**config.mk**
```make
export PLATFORM = asap7
export DESIGN_NAME = sram_pic_wr
export DESIGN_NICKNAME = d
export VERILOG_FILES = /design/src/rtl/sram_pic_wr.sv
export SDC_FILE = /design/constraint.sdc
export NUM_CORES = 1
export LEC_CHECK = 0
export ABC_AREA = 1
export BUFFER_PORTS_ARGS = -buffer_cell BUFx2_ASAP7_75t_R
export CAP_MARGIN = 5
export CORE_ASPECT_RATIO = 0.7
export CORE_MARGIN = 2
export CORE_UTILIZATION = 54
export CORNER = BC
export DETAILED_ROUTE_END_ITERATION = 16
export PLACE_DENSITY_LB_ADDON = 0.05
export SLEW_MARGIN = 20
export SYNTH_ARGS = -nofsm -noshare
export SYNTH_HDL_FRONTEND = slang
export SYNTH_SLANG_ARGS = --single-unit
export TNS_END_PERCENT = 30
```
**constraint.sdc**
```tcl
# times in ps, capacitances in fF
create_clock -name CLK -period 560 [get_ports CLK]
set_clock_uncertainty 10 [all_clocks]
set_input_delay 28 -clock CLK [delete_from_list [all_inputs] [get_ports CLK]]
set_output_delay 28 -clock CLK [all_outputs]
set_load 1 [all_outputs]
```
**src/rtl/sram_pic_wr.sv**
```systemverilog
// Bit-serial picture writer: deserialises an LSB-first pixel bit stream, packs
// P_DW bits per SRAM word and writes each completed word with a one-cycle
// active-low strobe at consecutive addresses starting from P_START_ADDR.
module sram_pic_wr #(
    parameter int unsigned      P_AW         = 8,
    parameter logic [P_AW-1:0]  P_START_ADDR = '0,
    parameter int unsigned      P_DW         = 128,
    parameter int unsigned      P_PIX_W      = 8,
    parameter int unsigned      P_PIC_SIZE   = 256
) (
    input  logic            CLK,
    input  logic            RST,
    input  logic            i_sop,
    input  logic            i_vld,
    input  logic            i_bit,
    output logic            o_busy,
    output logic            o_done,
    output logic            o_err,
    output logic            o_sram_cen,
    output logic            o_sram_wen,
    output logic [P_AW-1:0] o_sram_addr,
    output logic [P_DW-1:0] o_sram_wdata
);

    localparam int unsigned N_WORDS = P_PIC_SIZE * P_PIX_W / P_DW;
    localparam int unsigned BCW     = (P_DW > 1) ? $clog2(P_DW) : 1;
    localparam int unsigned WCW     = $clog2(N_WORDS + 1);

    localparam logic [BCW-1:0] BitLast = BCW'(P_DW - 1);
    localparam logic [WCW-1:0] WordEnd = WCW'(N_WORDS);

    typedef enum logic [1:0] {
        StIdle,
        StRecv,
        StDone
    } state_e;

    state_e          state_q, state_d;
    logic [BCW-1:0]  bit_cnt_q, bit_cnt_d;
    logic [WCW-1:0]  word_cnt_q, word_cnt_d;
    logic [P_DW-1:0] pack_q, pack_d;
    logic            err_q, err_d;
    logic            strobe_q, strobe_d;
    logic [P_AW-1:0] addr_q, addr_d;
    logic [P_DW-1:0] wdata_q, wdata_d;

    // Next-state logic: bit packing, word completion, error detection.
    always_comb begin
        state_d    = state_q;
        bit_cnt_d  = bit_cnt_q;
        word_cnt_d = word_cnt_q;
        pack_d     = pack_q;
        err_d      = err_q;
        strobe_d   = 1'b0;
        addr_d     = addr_q;
        wdata_d    = wdata_q;

        unique case (state_q)
            StIdle: begin
                if (i_vld) begin
                    err_d = 1'b1;
                end
                // Clearing the error on an accepted start wins over a
                // simultaneous stray valid.
                if (i_sop) begin
                    state_d    = StRecv;
                    bit_cnt_d  = '0;
                    word_cnt_d = '0;
                    err_d      = 1'b0;
                end
            end

            StRecv: begin
                if (i_sop) begin
                    err_d = 1'b1;
                end
                if (word_cnt_q == WordEnd) begin
                    // Last word is being strobed this cycle; picture is
                    // complete, so any further bit is a protocol error.
                    if (i_vld) begin
                        err_d = 1'b1;
                    end
                    state_d = StDone;
                end else if (i_vld) begin
                    pack_d[bit_cnt_q] = i_bit;
                    if (bit_cnt_q == BitLast) begin
                        strobe_d   = 1'b1;
                        wdata_d    = pack_d;
                        addr_d     = P_START_ADDR + P_AW'(word_cnt_q);
                        bit_cnt_d  = '0;
                        word_cnt_d = word_cnt_q + WCW'(1);
                    end else begin
                        bit_cnt_d = bit_cnt_q + BCW'(1);
                    end
                end
            end

            StDone: begin
                if (i_sop || i_vld) begin
                    err_d = 1'b1;
                end
                state_d = StIdle;
            end

            default: begin
                state_d = StIdle;
            end
        endcase
    end

    // State registers with asynchronous active-low reset.
    always_ff @(posedge CLK or negedge RST) begin
        if (!RST) begin
            state_q    <= StIdle;
            bit_cnt_q  <= '0;
            word_cnt_q <= '0;
            pack_q     <= '0;
            err_q      <= 1'b0;
            strobe_q   <= 1'b0;
            addr_q     <= P_START_ADDR;
            wdata_q    <= '0;
        end else begin
            state_q    <= state_d;
            bit_cnt_q  <= bit_cnt_d;
            word_cnt_q <= word_cnt_d;
            pack_q     <= pack_d;
            err_q      <= err_d;
            strobe_q   <= strobe_d;
            addr_q     <= addr_d;
            wdata_q    <= wdata_d;
        end
    end

    // Outputs are all taken straight from registers.
    always_comb begin
        o_busy       = (state_q != StIdle);
        o_done       = (state_q == StDone);
        o_err        = err_q;
        o_sram_cen   = ~strobe_q;
        o_sram_wen   = ~strobe_q;
        o_sram_addr  = addr_q;
        o_sram_wdata = wdata_q;
    end

endmodule

```
# Yosys cells after proc, flatten, opt, wreduce, memory -nomap -nowiden
# Cells that the tools add are included.
dict set report word_totals {
  regBits 277
  input_bits 5
  elab_cells 64
}
dict set report classes {
  n_addsub 2
  magnitude_cmp 2
  n_eq_ne 11
  muxes 27
  bitwise 2
  n_reduce_logical 12
}
# cell count
set ops {}
lappend ops {{128-bit bitwise mux} 1}
lappend ops {{7-bit two-way mux} 4}
lappend ops {{5-bit two-way mux} 4}
lappend ops {{7-bit case mux with 2 select lines} 1}
lappend ops {{1-bit two-way mux} 11}
lappend ops {{2-bit inequality test (second input constant)} 5}
lappend ops {{5-bit case mux with 2 select lines} 1}
lappend ops {{7-bit by 8-bit less-than comparator with 1-bit output (second input constant)} 1}
lappend ops {{4-bit AND reduction} 2}
lappend ops {{7-bit by 1-bit adder with 7-bit output (second input constant)} 1}
lappend ops {{1-bit demux with 7-bit select} 1}
lappend ops {{7-bit equality test (second input constant)} 1}
lappend ops {{7-bit by 1-bit greater-or-equal comparator with 1-bit output (second input constant)} 1}
lappend ops {{3-bit AND reduction} 2}
lappend ops {{5-bit by 1-bit adder with 5-bit output (second input constant)} 1}
lappend ops {{5-bit equality test (second input constant)} 1}
lappend ops {{5-bit AND reduction} 1}
lappend ops {{2-bit two-way mux} 2}
lappend ops {{2-bit case mux with 2 select lines} 1}
lappend ops {{2-bit nonzero test} 2}
lappend ops {{3-bit inequality test (second input constant)} 1}
lappend ops {{1-bit case mux with 3 select lines} 1}
lappend ops {{3-bit nonzero test} 1}
lappend ops {{2-bit by 1-bit equality test with 1-bit output (second input constant)} 1}
lappend ops {{7 further kinds} 8}

# Longest topological paths before layout
# Gate-level depths: netlist of run 1.
dict set report logic_depth {
  ltp_word 5
  mapped_depth 9
  mapped_depth_nobuf 7
}

# Worst setup path after synthesis of run 1
# No wires, ideal clock.
dict set report synth_timing {
  path_kind {register -> register}
  startpoint {register state_q[1]}
  endpoint {register wdata_q[100] (netlist: o_sram_wdata[100])}
  setup_time_ps 15.3
  t_arrival_ps 207.3
  path_slack_ps 327.4
  stages_incl_launch_ff 10
  period_less_slack_ps 232.6
  cell_sequence {DFFASRHQNx1 > INVx2 > NOR2x2 > INVx3 > AOI21x1 > NAND3x1 > BUFx3 > BUFx4f > NAND2x1 > OAI21x1}
}
dict set report synth_between {
  elab_chain_len 2
}
# item line
set synth_lines {}
lappend synth_lines {{start, declared} 38} ;# state_e state_q, state_d;
lappend synth_lines {{start signal, assigned} 114} ;# state_q <= StIdle;
lappend synth_lines {{start signal, assigned} 123} ;# state_q <= state_d;
lappend synth_lines {{2-bit by 1-bit equality test with 1-bit output} 58} ;# unique case (state_q)
lappend synth_lines {{4-bit AND reduction (no line)} n/a}
lappend synth_lines {{end signal, assigned} 130} ;# wdata_q <= wdata_d;
lappend synth_lines {{end, declared} 45} ;# logic [P_DW-1:0] wdata_q, wdata_d;
# No other way between the ends.
# A chain may end at the register's enable or synchronous reset.

# Worst setup path after layout of run 1
dict set report layout_timing {
  startpoint {register state_q[0]}
  endpoint {register wdata_q[114] (netlist: o_sram_wdata[114])}
}
# The elaborated chain is that of the path after synthesis.

==> flow_summary.json, run 1 <==
{
  "cp_max_fo": 39,
  "groute.usage.overall_pct": 9.25,
  "report.final.slew_viol_count": 0,
  "worst_slew_pin_slew_ps": 231,
  "grt_pass1_vias": 13300,
  "cts_sinks": 276,
  "hold_violations": 0,
  "dp_hpwl_um": 3050,
  "final-setup-viol-count": 0,
  "path_class": "reg -> reg",
  "finalPower_w": 0.00165,
  "required_ps": 595,
  "synth.distinct_cells": 24,
  "timing.hold.ws_ps": 3.27,
  "fp.dieH_um": 20.9,
  "leakagePower_nw": 125,
  "post-cts-setup-buffer-count": 0,
  "cts_buffers": 15,
  "clk_transition_reported_paths_ps": 16,
  "critPathMaxStageDelay_ps": 78,
  "wl_per_cell_um": 2.23,
  "wirelength_um": 4610,
  "power.density_mw_per_mm2": 6650,
  "via_per_inst": 7.14,
  "die_w_um": 28.2,
  "critical_path_buf_inv_count": 2,
  "post_dp_cell_area_um2": 242,
  "cts_resized": 0,
  "grt_max_degree": 77,
  "slew_headroom_pct": 27.7,
  "start_kind": "register",
  "final_util_pct": 61.5,
  "rows": 62,
  "critPathCaptureType": "register",
  "crit_family": "simple AND/OR/NAND/NOR gates",
  "diodes": 0,
  "syn_avg_cell_area_um2": 0.141,
  "rsz0062_at_grt": "false",
  "holdCritPathClass": "in -> reg",
  "port_buffers": 142,
  "drtIter0Drc": 376,
  "areaGrowthSynthToFinish_pct": 12.2,
  "htree_levels": 1,
  "rr_startpoint": "state_q[0]",
  "grt_overflow": 0,
  "drcViolationCount": 0,
  "crit_path_start": "state_q[0]",
  "cts-root-buf": "BUFx8",
  "cts_tree": "built",
  "synth_warnings": 1,
  "gp_congestion": 0.549,
  "nets": 1945,
  "vias": 14800,
  "detail-route-antenna-nets": 0,
  "io_pins": 146,
  "timing.final.crit_share_pct": 61.0,
  "worstPathArrival_ps": 377,
  "status": "completed",
  "synth_cells": 1571,
  "hold_start": "i_vld",
  "ys_ff_latch": 276,
  "max_clock_freq_mhz": 2930,
  "path_cells": "NOR2x2, INVx3, AOI21x1, NAND3x2, BUFx6f, NAND2x1, OAI21x1",
  "ys_seq_area_share_pct": 47.3,
  "final_cell_area_um2": 248,
  "grt_pass1_wl_um": 7180,
  "initial_utilization_pct": 54.8,
  "drive_gt1_share_pct": 14.6,
  "fin_crit_ps": 342,
  "dieArea_um2": 590,
  "drv_cap": 0,
  "synthesis.area_um2": 221,
  "insertion_delay_ps": 63,
  "placeableCoreArea_um2": 403,
  "slowest_stage": "NAND3x2",
  "cts_buffer_depth": 3,
  "r2r_slack_ps": 218,
  "vdd_drop_max_mv": 3.21,
  "drtPass1Iterations": 4,
  "tns_ps": 0
}
## metrics by stage
step | std cells | worst slack, ps
final | 2069 | 218
after global routing | 2069 | 208
after CTS | 2069 | 225
after detailed placement | 2035 | 229
after global placement | 2035 | 231
after floorplan | 1848 | 327
## kinds of logic (layout without fill, tap and decap cells)
group | Yosys count | count (layout) | share of synthesized area [%]
compound gates | 494 | 494 | 24.8
xor+xnor | 2 | 2 | 0.145
buf+inv | 283 | 380 | 7.22
flops | 276 | 276 | 47.3
other cells | 2 | 279 | 0.0396
simple gates | 514 | 514 | 20.5
## flip-flops by register name, indices dropped and copies added (netlist names)
| signal | count |
|---|---|
| o_err | 1 |
| o_sram_wdata | 128 |
| pack_q | 127 |
| o_sram_addr | 5 |
| bit_cnt_q | 7 |
| word_cnt_q | 5 |
| state_q | 2 |
| strobe_q | 1 |
## synth_stat cells
cell           n  area share (%)
NAND2x1      407              16
OAI21x1      327              17
DFFASRHQNx1  276              47
INVx1        181             3.6
AO21x1        84             3.3
BUFx2         73             2.4
AOI21x1       61             3.2
AND2x2        57             2.3
NOR2x1        34             1.3
OA21x2        21            0.97
BUFx3         19            0.75
AND3x1         8            0.32
BUFx4f         8            0.42
OR3x1          3            0.12
NAND3x1        2            0.15
XOR2x2         2            0.15
AOI22x1        1           0.066
INVx2          1           0.026
INVx3          1           0.033
NAND2x2        1           0.066
NOR2x2         1           0.066
OR4x1          1           0.046
TIEHIx1        1           0.020
TIELOx1        1           0.020
## cell type report
cell class              count  area (µm²)
flip-flops and latches    276         105
clock buffers              20        5.04
multi-input cells        1010         101
tie cells                 279        12.2
fillers                  2164         155
well taps                 124        3.62
repair buffers            175        13.6
inverters                 183        8.06
clock inverters             2       0.175
## cells in the final DEF (no fill, tap or decap), types with 3 or more instances in the layout
| cell | count |
|---|---|
| BUFx8 | 6 |
| OR3x1 | 3 |
| OAI21x1 | 327 |
| AND2x2 | 57 |
| TIELOx1 | 3 |
| BUFx16f | 12 |
| INVx1 | 180 |
| NAND2x1 | 406 |
| BUFx3 | 13 |
| AND3x1 | 8 |
| BUFx6f | 9 |
| NOR2x1 | 34 |
| TIEHIx1 | 276 |
| AO21x1 | 84 |
| DFFASRHQNx1 | 276 |
| AOI21x1 | 61 |
| OA21x2 | 21 |
| BUFx2 | 154 |
## worst paths after layout
| check | to | cells past startpoint |
|---|---|---|
| max in group asynchronous | pack_q[18] | 6 |
| worst max-delay path | o_sram_wdata[114] | 7 |
| min in group asynchronous | o_sram_wdata[116] | 5 |
| worst max register to register | o_sram_wdata[114] | 7 |
| worst min-delay path | pack_q[78] | 3 |
| worst min register to register | o_sram_wdata[127] | 1 |
## repair_timing
item | CTS | global route
hold buffers | 12 | 0
endpoints found under the hold margin | 112 | 0
setup endpoints to repair | 0 | 0
## report_power, final
part | total (W) | internal (W) | switching, W
Clock | 0.000502 | 0.000251 | 0.000252
Sequential | 0.000670 | 0.000613 | 0.0000571
Combinational | 0.000478 | 0.000151 | 0.000327
## worst reg2reg max path, stage by stage, from the launching register on
cell and delay [ps]:
DFFASRHQNx1 63, NOR2x2 30, INVx3 20, AOI21x1 22
NAND3x2 78, BUFx6f 53, NAND2x1 40, OAI21x1 8
## layer usage
| metal | vias to the layer above | track usage [%] | wire (µm) |
|---|---|---|---|
| M7 | - | 0 | 0 |
| M6 | 0 | 0 | 0 |
| M5 | 0 | 1.21 | 117 |
| M4 | 120 | 1.96 | 411 |
| M3 | 786 | 18.6 | 2260 |
| M2 | 8467 | 23.3 | 1820 |
| M1 | 5399 | - | - |
(Power assumes the default switching activity.)
==> inputs of run 2 (changes only) <==
- clock period: 560 -> 340 ps (I/O delays scaled with it)
==> flow_summary.json, run 2 (synthesized netlist as in run 1, its figures left out) <==
{
  "fp.dieH_um": 20.9,
  "rr_startpoint": "state_q[0]",
  "worstHoldPathCells": 7,
  "vdd_drop_max_mv": 4.37,
  "grt_pass1_vias": 13100,
  "hold_violations": 0,
  "setup_ws_ps": 43.2,
  "timing.hold.ws_ps": 4.22,
  "wl_per_cell_um": 2.22,
  "report.final.slew_viol_count": 0,
  "critPathCaptureType": "register",
  "r2r_slack_ps": 43,
  "dieArea_um2": 590,
  "groute.usage.overall_pct": 9.31,
  "start_kind": "register",
  "final_common_cell": "NAND2x1",
  "drcViolationCount": 0,
  "cts_buffer_depth": 3,
  "tns_ps": 0,
  "dp_hpwl_um": 3210,
  "diodes": 0,
  "grt_max_degree": 68,
  "hold_start": "i_sop",
  "holdCritPathClass": "in -> reg",
  "areaGrowthSynthToFinish_pct": 13.4,
  "cp_max_fo": 39,
  "gp_congestion": 0.570,
  "reg2regPathDepth": 7,
  "rsz0062_at_grt": "false",
  "drtIter0Drc": 286,
  "max_clock_freq_mhz": 3370,
  "fillers": 2176,
  "timing.final.crit_share_pct": 87.3,
  "finalPower_w": 0.00281,
  "final-setup-viol-count": 0,
  "clk_transition_reported_paths_ps": 16,
  "leakagePower_nw": 127,
  "drtPass1Iterations": 4,
  "status": "completed",
  "vias": 14900,
  "cts_tree": "built",
  "grt_pass1_wl_um": 7200,
  "fin_crit_ps": 297,
  "drv_cap": 0,
  "insertion_delay_ps": 67,
  "cts_buffers": 16,
  "port_buffers": 142,
  "slew_headroom_pct": 18.8,
  "wirelength_um": 4630,
  "path_class": "reg -> reg",
  "power.density_mw_per_mm2": 11200,
  "worst_slew_pin_slew_ps": 260,
  "rows": 62,
  "nets": 1964,
  "dp_worst_setup_slack_ps": 61.5,
  "initial_utilization_pct": 54.8,
  "drive_gt1_share_pct": 15.6,
  "required_ps": 377,
  "r2r_end": "pack_q[51]",
  "io_pins": 146,
  "detail-route-antenna-nets": 0,
  "placeableCoreArea_um2": 403,
  "final_cell_mix": "NAND2x1 (406), OAI21x1 (327), DFFASRHQNx1 (276), TIEHIx1 (276), INVx1 (180)",
  "cts_sinks": 276,
  "via_per_inst": 7.12,
  "min_to": "o_err",
  "die_w_um": 28.2,
  "htree_levels": 1,
  "cts-root-buf": "BUFx8",
  "worstPathArrival_ps": 334,
  "grt_overflow": 0,
  "largest_reg_flops": 128
}
run 2: changes by cell type in the layout (fill, tap and decap cells not counted), sizes merged:
cell and delta:
BUF +22
run 2: worst max path at each step:
stage               startpoint                end  slack (ps)  cells after the start
floorplan           state_q[1]  o_sram_wdata[100]         107                      9
global placement    state_q[0]         pack_q[43]          65                      7
detailed placement  state_q[0]         pack_q[43]          61                      7
CTS                 state_q[0]         pack_q[43]          52                      7
global route        state_q[0]         pack_q[51]          39                      7
finish              state_q[0]         pack_q[51]          43                      7
run 2: metal layers:
layer  share of wire (%)  vias up  wire length, µm  GRT usage [%]
M1                     -     5440                -              -
M2                    39     8465             1830           23.7
M3                    48      857             2230           18.3
M4                    10      129              466           2.28
M5                   2.4        0              113           1.20
M6                     0        0                0              0
M7                     0        -                0              0
run 2: through the flow:
step | cells | cell area [µm²] | util (%)
after floorplan | 1848 | 233 | -
after global placement | 2051 | 243 | 60.4
after detailed placement | 2051 | 243 | 60.4
final | 2091 | 251 | 62.2
after global routing | 2091 | 251 | 62.2
after CTS | 2089 | 250 | 62.1
run 2: layout make-up:
cell class	instances	area (µm²)	area share, %
Tie cell	279	12.2	4.86
Clock buffer	24	5.73	2.28
Sequential cell	276	105	41.7
Tap cell	124	3.62	1.44
Clock inverter	2	0.292	0.116
Timing Repair Buffer	193	15.7	6.25
Multi-Input combinational cell	1010	101	40.1
Inverter	183	8.06	3.21
run 2: power breakdown:
group          switching [W]  leakage [nW]  internal, W  total, W
Combinational       0.000543          91.7     0.000260  0.000803
Clock               0.000437          5.81     0.000468  0.000905
Sequential         0.0000934          29.9      0.00101   0.00110
run 2: repair_timing:
action                    CTS  global route
setup buffers               0             0
hold endpoints to repair   98             0
resized for setup           0             0
hold buffers               12             0
run 2: critical path: stages (launching register included):
cell	delay (ps)
DFFASRHQNx1	62
NOR2x2	26
INVx3	17
AOI21x1	34
NAND2x2	17
BUFx3	42
AND2x2	35
AOI21x1	9
